===== src/rtl/cdc_xfer_pkg.sv =====
// Shared types and constants for the toggle-handshake transfer arbiter.
// The optional timeout feature is enabled by defining CDC_XFER_TIMEOUT_EN.
package cdc_xfer_pkg;

  typedef enum logic [1:0] {
    IDLE     = 2'd0,
    WAIT_ACK = 2'd1,
    DONE     = 2'd2,
    ERR      = 2'd3
  } state_t;

  localparam int DEFAULT_TIMEOUT_CYCLES = 1024;

  // Index width for n requesters; never narrower than one bit.
  function automatic int id_width(input int n);
    return (n > 2) ? $clog2(n) : 1;
  endfunction

endpackage


===== src/rtl/cdc_xfer_arbiter_rr_arbiter.sv =====
// Combinational round-robin pick: first valid index at or after ptr_i,
// wrapping around. The pointer register lives in the parent.
module rr_arbiter
  import cdc_xfer_pkg::*;
#(
  parameter int NUM_REQ = 4,
  parameter int ID_W    = id_width(NUM_REQ)
) (
  input  logic [NUM_REQ-1:0] valid_i,
  input  logic [ID_W-1:0]    ptr_i,
  output logic [NUM_REQ-1:0] grant_o,
  output logic [ID_W-1:0]    idx_o,
  output logic               any_o
);

  logic [NUM_REQ-1:0] hi_mask;
  logic [NUM_REQ-1:0] hi_valid;
  logic [ID_W-1:0]    hi_idx;
  logic [ID_W-1:0]    lo_idx;
  logic               hi_any;
  logic               lo_any;

  genvar gi;
  for (gi = 0; gi < NUM_REQ; gi++) begin : g_mask
    assign hi_mask[gi] = (ID_W'(gi) >= ptr_i);
  end

  assign hi_valid = valid_i & hi_mask;

  // Requests at or above the pointer win; otherwise wrap to the lowest one.
  always_comb begin
    hi_idx = '0;
    lo_idx = '0;
    hi_any = 1'b0;
    lo_any = 1'b0;
    for (int k = NUM_REQ - 1; k >= 0; k--) begin
      if (hi_valid[k]) begin
        hi_idx = ID_W'(k);
        hi_any = 1'b1;
      end
      if (valid_i[k]) begin
        lo_idx = ID_W'(k);
        lo_any = 1'b1;
      end
    end
  end

  assign idx_o = hi_any ? hi_idx : lo_idx;
  assign any_o = lo_any;

  for (gi = 0; gi < NUM_REQ; gi++) begin : g_grant
    assign grant_o[gi] = any_o && (idx_o == ID_W'(gi));
  end

endmodule


===== src/rtl/cdc_xfer_arbiter.sv =====
// Round-robin sharing of one toggle-handshake crossing among NUM_REQ requesters.
// Define CDC_XFER_TIMEOUT_EN to add the WAIT_ACK timeout and sticky ERR state.
module cdc_xfer_arbiter
  import cdc_xfer_pkg::*;
#(
  parameter int NUM_REQ        = 4,
  parameter int DATA_W         = 32,
  parameter int SYNC_STAGES    = 2,
  parameter int TIMEOUT_CYCLES = DEFAULT_TIMEOUT_CYCLES
) (
  input  logic                        clk_i,
  input  logic                        rst_i,
  input  logic [NUM_REQ-1:0]          req_valid_i,
  input  logic [NUM_REQ*DATA_W-1:0]   req_data_i,
  output logic [NUM_REQ-1:0]          req_ready_o,
  output logic [DATA_W-1:0]           xfer_data_o,
  output logic                        xfer_tog_o,
  input  logic                        xfer_ack_tog_i,
  output logic                        busy_o,
  output logic                        done_o,
  output logic [$clog2(NUM_REQ)-1:0]  done_id_o,
  output logic                        err_timeout_o
);

  localparam int ID_W = id_width(NUM_REQ);

  if (NUM_REQ < 2 || NUM_REQ > 16 || SYNC_STAGES < 2 || TIMEOUT_CYCLES < 1 ||
      DATA_W < 1) begin : g_param_check
    $error("cdc_xfer_arbiter: parameter out of range");
  end

  state_t               state_q;
  logic [ID_W-1:0]      ptr_q;
  logic [ID_W-1:0]      ptr_d;
  logic [DATA_W-1:0]    data_q;
  logic                 tog_q;
  logic [NUM_REQ-1:0]   ready_q;
  logic                 busy_q;
  logic                 done_q;
  logic [ID_W-1:0]      done_id_q;
  logic [SYNC_STAGES-1:0] ack_sync_q;
  logic                 ack_s;

  logic [NUM_REQ-1:0]   arb_grant;
  logic [ID_W-1:0]      arb_idx;
  logic                 arb_any;
  logic [DATA_W-1:0]    words [NUM_REQ];
  logic [DATA_W-1:0]    win_data;

  rr_arbiter #(
    .NUM_REQ (NUM_REQ),
    .ID_W    (ID_W)
  ) u_rr (
    .valid_i (req_valid_i),
    .ptr_i   (ptr_q),
    .grant_o (arb_grant),
    .idx_o   (arb_idx),
    .any_o   (arb_any)
  );

  genvar gi;
  for (gi = 0; gi < NUM_REQ; gi++) begin : g_words
    assign words[gi] = req_data_i[gi*DATA_W +: DATA_W];
  end

  assign win_data = words[arb_idx];
  assign ptr_d    = (arb_idx == ID_W'(NUM_REQ - 1)) ? '0 : arb_idx + 1'b1;

  // The raw ack toggle is asynchronous; only its synchronised copy is used.
  always_ff @(posedge clk_i) begin
    if (rst_i) begin
      ack_sync_q <= '0;
    end else begin
      ack_sync_q <= {ack_sync_q[SYNC_STAGES-2:0], xfer_ack_tog_i};
    end
  end

  assign ack_s = ack_sync_q[SYNC_STAGES-1];

`ifdef CDC_XFER_TIMEOUT_EN
  logic [31:0] wait_cnt_q;
  logic        err_q;
`endif

  always_ff @(posedge clk_i) begin
    if (rst_i) begin
      state_q    <= IDLE;
      ptr_q      <= '0;
      data_q     <= '0;
      tog_q      <= 1'b0;
      ready_q    <= '0;
      busy_q     <= 1'b0;
      done_q     <= 1'b0;
      done_id_q  <= '0;
`ifdef CDC_XFER_TIMEOUT_EN
      wait_cnt_q <= '0;
      err_q      <= 1'b0;
`endif
    end else begin
      ready_q <= '0;
      done_q  <= 1'b0;
      case (state_q)
        IDLE: begin
          if (arb_any) begin
            data_q     <= win_data;
            tog_q      <= ~tog_q;
            ready_q    <= arb_grant;
            ptr_q      <= ptr_d;
            done_id_q  <= arb_idx;
            busy_q     <= 1'b1;
            state_q    <= WAIT_ACK;
`ifdef CDC_XFER_TIMEOUT_EN
            wait_cnt_q <= '0;
`endif
          end
        end
        WAIT_ACK: begin
          if (ack_s == tog_q) begin
            done_q  <= 1'b1;
            state_q <= DONE;
`ifdef CDC_XFER_TIMEOUT_EN
          end else if (wait_cnt_q == 32'(TIMEOUT_CYCLES - 1)) begin
            err_q   <= 1'b1;
            state_q <= ERR;
          end else begin
            wait_cnt_q <= wait_cnt_q + 32'd1;
`endif
          end
        end
        DONE: begin
          busy_q  <= 1'b0;
          state_q <= IDLE;
        end
`ifdef CDC_XFER_TIMEOUT_EN
        ERR: begin
          state_q <= ERR;
        end
`endif
        default: begin
          busy_q  <= 1'b0;
          state_q <= IDLE;
        end
      endcase
    end
  end

  assign req_ready_o = ready_q;
  assign xfer_data_o = data_q;
  assign xfer_tog_o  = tog_q;
  assign busy_o      = busy_q;
  assign done_o      = done_q;
  assign done_id_o   = done_id_q;

`ifdef CDC_XFER_TIMEOUT_EN
  assign err_timeout_o = err_q;
`else
  assign err_timeout_o = 1'b0;
`endif

endmodule


===== config.mk =====
export PLATFORM = asap7
export DESIGN_NAME = cdc_xfer_arbiter
export DESIGN_NICKNAME = d
export VERILOG_FILES = /design/src/rtl/cdc_xfer_pkg.sv /design/src/rtl/cdc_xfer_arbiter_rr_arbiter.sv /design/src/rtl/cdc_xfer_arbiter.sv
export SDC_FILE = /design/constraint.sdc
export NUM_CORES = 1
export LEC_CHECK = 0
export BUFFER_PORTS_ARGS = -buffer_cell BUFx3_ASAP7_75t_R
export CAP_MARGIN = 25
export CORE_MARGIN = 1
export CORE_UTILIZATION = 52
export CORNER = BC
export CTS_CLUSTER_SIZE = 30
export DETAILED_ROUTE_END_ITERATION = 16
export PLACE_DENSITY = 0.95
export SLEW_MARGIN = 0
export SYNTH_ARGS = -nofsm -noshare
export SYNTH_HDL_FRONTEND = slang
export SYNTH_SLANG_ARGS = --single-unit

===== constraint.sdc =====
# times in ps, capacitances in fF
create_clock -name clk_i -period 300 [get_ports clk_i]
set_input_delay 30 -clock clk_i [delete_from_list [all_inputs] [get_ports clk_i]]
set_output_delay 30 -clock clk_i [all_outputs]
set_load 0.5 [all_outputs]

==> results.toml, run 1 <==
[die]
coreArea_um2 = 89.8
ios = 177
die_h_um = 11.6
die_width_um = 11.6
rows = 35
die_area_um2 = 134
start_util = 0.530

[sta]
final-hold-violation-count = 0
rsz0062_at_grt = "no"
tightest_slew_ps = 159
fin_setup_tns_ps = 0
slew_headroom = 0.504
fmax_ghz = 4.43
slew_violations = 0
fin_crit_sh = 0.752
timing.hold.ws_ps = 4.32
fin_crit_ps = 226
clock_skew_ps = 4.19
setup_viol = 0

[drt]
finalWirelength_um = 1400
num_vias = 4779
drt-wirelength-per-cell_um = 2.30
ant_nets = 0
routed-wl-m3_um = 631
dr.pass1.iters = 4
drt-vias-per-instance = 7.87
remaining_drc_errors = 0
wl_m2_um = 433
wl_m4_um = 201
drt_iter0_drc = 158

[critical_path]
startpoint = "ptr_q[0]"
arrival_ps = 269
crit_fanout = 33
critPathLaunchType = "flop"
path_class = "reg2reg"
rr_startpoint = "ptr_q[0]"
worst_setup_path_end_kind = "flop"
crit_required_ps = 343

[cells_and_area]
layout-drive-gt1-share = 0.713
antenna_cells = 0
area_growth_pct = 31.5
utilization = 0.697
instances_no_fill = 607
n_fill_cell = 458
final_nets = 671

[clock_tree]
cts.clk_slew.worst_paths_ps = 31
root_buffer = "BUFx2"
clockBufferDepth = 2
clock_latency_ps = 41
cts_max_level = 2
cts_resized = 0
tritoncts = "built"
numCtsBuffers = 5
clock-sinks = 47

[synthesis]
yosys.area.top_type = "DFFHQNx1"
ys_types = 27
synth_area_um2 = 47.6
synth_top_area_share = 0.288
synth.area.top_cells = "DFFHQNx1 29%, OA21x2 23%, OA211x2 17%"
netlist_instances = 389
ys_ff_latch = 47
syn_nets = 524
yosysSeqAreaShare = 0.288
syn_area_per_cell_um2 = 0.122
ys_warn_count = 1

[pwr]
power_frac_clock = 0.121
vdd_drop_max_mv = 4.41
leakagePower_uw = 0.0383
p_switching_uw = 316
power_frac_seq = 0.340
p_per_area_mw_per_mm2 = 15700
swShare = 0.322
comb_power_share = 0.539
p_total_uw = 984
p_int_uw = 668

[global_route]
use_m4 = 0.0375
use_m3 = 0.233
grt-ovfl-total = 0
grt_first_pass_wirelength_um = 2120
grt_util_m2 = 0.264
grt-busiest-layer = "M2"
track_usage = 0.122
grt_max_degree = 40
grt_pass1_vias = 4376

[worst_hold_path]
hold_start = "rst_i"
hold_class = "in2reg"

[place]
gp_congestion = 0.556
dp.cells = 597
dp_hpwl_um = 1030
portBuffers = 175

[run]
cap_violations = 0

[run_status]
status = "finished clean"
## critical path, cell delays in order, from the launching register on
cell,delay [ps]
DFFHQNx1,64
NAND2x2,21
OAI21x1,52
OA211x2,40
OA21x2,18
OA21x2,17
## final timing paths
| path | end | slack (ps) | cells past startpoint |
|---|---|---|---|
| hold reg to reg | ack_sync_q[1] | 34 | 1 |
| setup reg to reg | xfer_data_o[25] | 74 | 5 |
| setup / recovery | xfer_data_o[25] | 74 | 5 |
| hold / removal | state_q[0] | 4 | 3 |
## metrics by stage
stage	instance area (um2)	setup WS, ps
2_1_floorplan	47.6	126
3_3_place_gp	61.8	84.9
3_5_place_dp	61.8	82.2
4_1_cts	62.6	84.7
5_1_grt	62.6	74.3
6_report	62.6	74.4
## kinds of logic (layout without fill, tap and decap cells)
| logic type | after synthesis | after routing | synth area share |
|---|---|---|---|
| xor gates and xnor gates | 2 | 2 | 0.00674 |
| AOI/OAI and AO/OA | 221 | 221 | 0.527 |
| DFF | 47 | 47 | 0.288 |
| other | 1 | 1 | 0.000919 |
| and+or+nand+nor | 25 | 25 | 0.0509 |
| buffers and inverters | 93 | 241 | 0.127 |
## what timing repair did
item | in CTS | in global routing
setup buffers | 0 | 0
hold buffers | 2 | 0
endpoints found under the hold margin | 4 | 0
setup endpoints to repair | 0 | 0
## sequential cells by signal (all words and copies together), names as in the netlist
| register | flops |
|---|---|
| ptr_q | 2 |
| ack_sync_q | 2 |
| done_id_o | 2 |
| req_ready_o | 4 |
| state_q | 2 |
| xfer_tog_o | 1 |
| done_o | 1 |
| xfer_data_o | 32 |
| busy_o | 1 |
## cell type report
class / instances / area, um2 / area share
sequential: 47 / 13.7 / 0.219
timing repair buffer: 183 / 16.1 / 0.257
inverter: 50 / 2.23 / 0.0356
tap: 70 / 2.04 / 0.0326
tie: 1 / 0.0437 / 0.000699
clock buffer: 8 / 0.671 / 0.0107
multi-input combinational: 248 / 27.8 / 0.444
## synth_stat cells (all sizes together)
cell type / n
OA211: 71
AND2: 9
OR2: 1
OA21: 105
TIELO: 1
DFFHQN: 47
OAI21: 3
NAND3: 1
NOR2: 3
OR3: 2
XNOR2: 2
AO221: 33
OR4: 1
AND4: 2
INV: 50
AND3: 1
AO21: 6
NAND2: 5
BUF: 43
AO32: 2
AOI21: 1
## layer usage
layer  part of all wire  vias to the layer above
M5                0.094                        0
M3                 0.45                      498
M6                    0                        0
M7                    0                        -
M2                 0.31                     2402
M1                    -                     1737
M4                 0.14                      142
## power by group through the flow
stage          logic [uW]  clock network [uW]  registers, uW
2_1_floorplan         409                   0            337
3_3_place_gp          520                   0            343
3_5_place_dp          525                   0            344
4_1_cts               527                 120            335
5_1_grt               549                 125            337
6_report              531                 119            335
## cells in the final DEF (no fill, tap or decap), types with 2 or more instances in the layout
cell,netlist,layout
BUFx2,23,8
BUFx6f,6,2
NAND2x1,3,3
BUFx4f,1,2
OA21x2,105,105
OAI21x1,3,3
DFFHQNx1,47,47
AND2x2,9,9
AO21x1,6,6
AO32x1,2,2
AND4x1,2,2
INVx1,49,49
OR3x1,2,2
AO221x1,32,32
NAND2x2,2,2
BUFx3,13,179
NOR2x1,3,3
XNOR2x2,2,2
OA211x2,71,71
Note: power is estimated with default switching activity, not from simulation.
==> run 2, diff against run 1 <==
--- a/config.mk
+++ b/config.mk
@@ -5,14 +5,15 @@
 export SDC_FILE = /design/constraint.sdc
 export NUM_CORES = 1
 export LEC_CHECK = 0
+export ABC_AREA = 1
 export BUFFER_PORTS_ARGS = -buffer_cell BUFx3_ASAP7_75t_R
 export CAP_MARGIN = 25
 export CORE_MARGIN = 1
-export CORE_UTILIZATION = 52
+export CORE_UTILIZATION = 45
 export CORNER = BC
 export CTS_CLUSTER_SIZE = 30
 export DETAILED_ROUTE_END_ITERATION = 16
-export PLACE_DENSITY = 0.95
+export PLACE_DENSITY = 0.87
 export SLEW_MARGIN = 0
 export SYNTH_ARGS = -nofsm -noshare
 export SYNTH_HDL_FRONTEND = slang
==> constraint.sdc (replaced) <==
# times in ps, capacitances in fF
create_clock -name clk_i -period 180 [get_ports clk_i]
set_input_delay 18 -clock clk_i [delete_from_list [all_inputs] [get_ports clk_i]]
set_output_delay 18 -clock clk_i [all_outputs]
set_load 0.5 [all_outputs]
==> run 2 against run 1 <==
The run now ends with negative hold slack, negative setup slack unresolved. Clock skew fell by 1.8 ps. Non-clock buffer count grew 139. Combinational power grew 140%. Largest cell class unchanged.
==> results.toml, run 2 <==
[sta]
slew_headroom = 0.848
fin_crit_sh = 1.10
rsz0062_at_grt = "yes"
worst_slack_ps = -17.3
final-hold-violation-count = 3
clock_skew_ps = 2.35
slew_violations = 0
fmax_ghz = 5.07
timing.hold.ws_ps = -0.750
fin_setup_tns_ps = -421
tightest_slew_ps = 48.8
fin_crit_ps = 197
setup_viol = 37

[global_route]
track_usage = 0.122
grt_pass1_vias = 5341
grt-ovfl-total = 0
grt_first_pass_wirelength_um = 2590
grt_max_degree = 24

[worst_hold_path]
hold_class = "in2reg"

[drt]
remaining_drc_errors = 0
drt-wirelength-per-cell_um = 1.91
drt_iter0_drc = 33
dr.pass1.iters = 4
finalWirelength_um = 1610
ant_nets = 0
num_vias = 5233
drt-vias-per-instance = 6.20

[clock_tree]
tritoncts = "built"
clockBufferDepth = 2
root_buffer = "BUFx4"
cts_max_level = 2
clock_latency_ps = 43
clock-sinks = 47
numCtsBuffers = 5
cts.clk_slew.worst_paths_ps = 20

[synthesis]
ys_warn_count = 1
synth_area_um2 = 51.8
synthSimpleGateAreaFrac = 0.148
ys_ff_latch = 47
netlist_instances = 471
synthTopCellsByCount = "101 x AOI21x1, 92 x INVx1, 68 x OAI21x1, 47 x DFFHQNx1, 35 x AO21x1"
ys_types = 21
syn_nets = 606
synth_comb_area_leader = "compound AO/OA/AOI/OAI gates"
synthAdderAreaFrac = 0
syn_area_per_cell_um2 = 0.110
synth_most_common_cell = "AOI21x1"
synth-main-ff-cell = "DFFHQNx1"
synth.area.top_cells = "DFFHQNx1 26%, AOI21x1 23%, OAI21x1 15%"
synth-compound-area-share = 0.450
synthXorXnorAreaFrac = 0.00310
synthArstFlopShare = 0
synth_top_area_share = 0.265
yosysSeqAreaShare = 0.265
yosys.area.top_type = "DFFHQNx1"

[critical_path]
reg2regPathDepth = 10
rr_startpoint = "ptr_q[1]"
rr_endpoint = "xfer_data_o[20]"
arrival_ps = 232
critPathLaunchType = "flop"
critPathCapture = "xfer_data_o[20]"
crit_required_ps = 215
startpoint = "ptr_q[1]"
crit_fanout = 7
r2r_setup_slack_ps = -17
path_class = "reg2reg"
worst_setup_path_end_kind = "flop"

[place]
postPlaceCellArea_um2 = 71.6
portBuffers = 175
dp_hpwl_um = 1170
gp_congestion = 0.564

[cells_and_area]
largest_reg_flops = 32
layout_commonest_cell = "BUFx3"
layout_common_cells = "195 x BUFx3, 105 x BUFx2, 101 x AOI21x1"
utilization = 0.718
antenna_cells = 0
area_growth_pct = 56.1
final_nets = 900
layout-drive-gt1-share = 0.463
final_area_um2 = 80.9

[die]
die_width_um = 12.7
die_h_um = 12.7
die_area_um2 = 162
coreArea_um2 = 113
start_util = 0.460
rows = 39
ios = 177

[run_status]
status = "complete, but fails checks"
violations = "negative hold slack, negative setup slack"

[pwr]
p_per_area_mw_per_mm2 = 26000
leakagePower_uw = 0.0483
vdd_drop_max_mv = 11.9

[run]
cap_violations = 0
[run 2: kinds of logic (layout without fill, tap and decap cells)]
group | after synthesis | after routing
buffers and inverters | 128 | 423
other | 1 | 1
XOR/XNOR | 1 | 1
AO/OA/AOI/OAI | 209 | 209
AND/OR/NAND/NOR | 85 | 85
flip-flops | 47 | 47
[run 2: how the worst min path moves through the flow]
stage                   startpoint         endpoint  slack, ps  cells past startpoint
floorplan           xfer_ack_tog_i    ack_sync_q[0]         20                      1
global placement    xfer_ack_tog_i    ack_sync_q[0]         31                      2
detailed placement  xfer_ack_tog_i    ack_sync_q[0]         31                      2
CTS                 req_data_i[16]  xfer_data_o[16]       0.01                      4
global route        req_data_i[29]  xfer_data_o[29]       0.05                      4
finish              req_data_i[83]  xfer_data_o[19]       -0.8                      4
[run 2: cell type report]
type | count | area (um2)
clock buffer | 8 | 0.889
tap | 78 | 2.27
fill | 509 | 31.7
tie | 1 | 0.0437
multi-input combinational | 295 | 31.6
inverter | 93 | 4.14
sequential | 47 | 13.7
timing repair buffer | 322 | 28.2
[run 2: through the flow]
step / std cells / setup WS [ps] / power, uW
2_1_floorplan: 471 / -20.9 / 1430
3_3_place_gp: 731 / -20.8 / 1770
3_5_place_dp: 731 / -25.6 / 1790
4_1_cts: 841 / -12.6 / 2090
5_1_grt: 844 / -21.3 / 2170
6_report: 844 / -17.3 / 2100
[run 2: routing by layer]
metal  track usage  routed length [um]
M2           0.244                 509
M3           0.258                 797
M4          0.0471                 198
M5          0.0449                 104
M6               0                   0
M7               0                   0
[run 2: critical path: stages, from the launching register on]
cell and delay (ps):
DFFHQNx2 49, BUFx6f 17, AOI21x1 8, NAND2x1 14, NOR2x2 14, NOR2x2 19, BUFx4f 24, NAND2x1 11
AOI21x1 11, NOR2x1 10, AOI21x1 9
[run 2: timing repair]
item | 4_1_cts | 5_1_grt
pin swaps | 4 | 4
hold buffers | 100 | 3
endpoints found under the hold margin | 34 | 3
endpoints found under the setup margin | 39 | 39
resized for setup | 6 | 7
setup buffers | 2 | 0
[run 2: power breakdown]
group	switching (uW)	internal, uW	total, uW
Clock	128	118	246
Combinational	662	596	1260
Sequential	52.8	547	599
Total	843	1260	2100
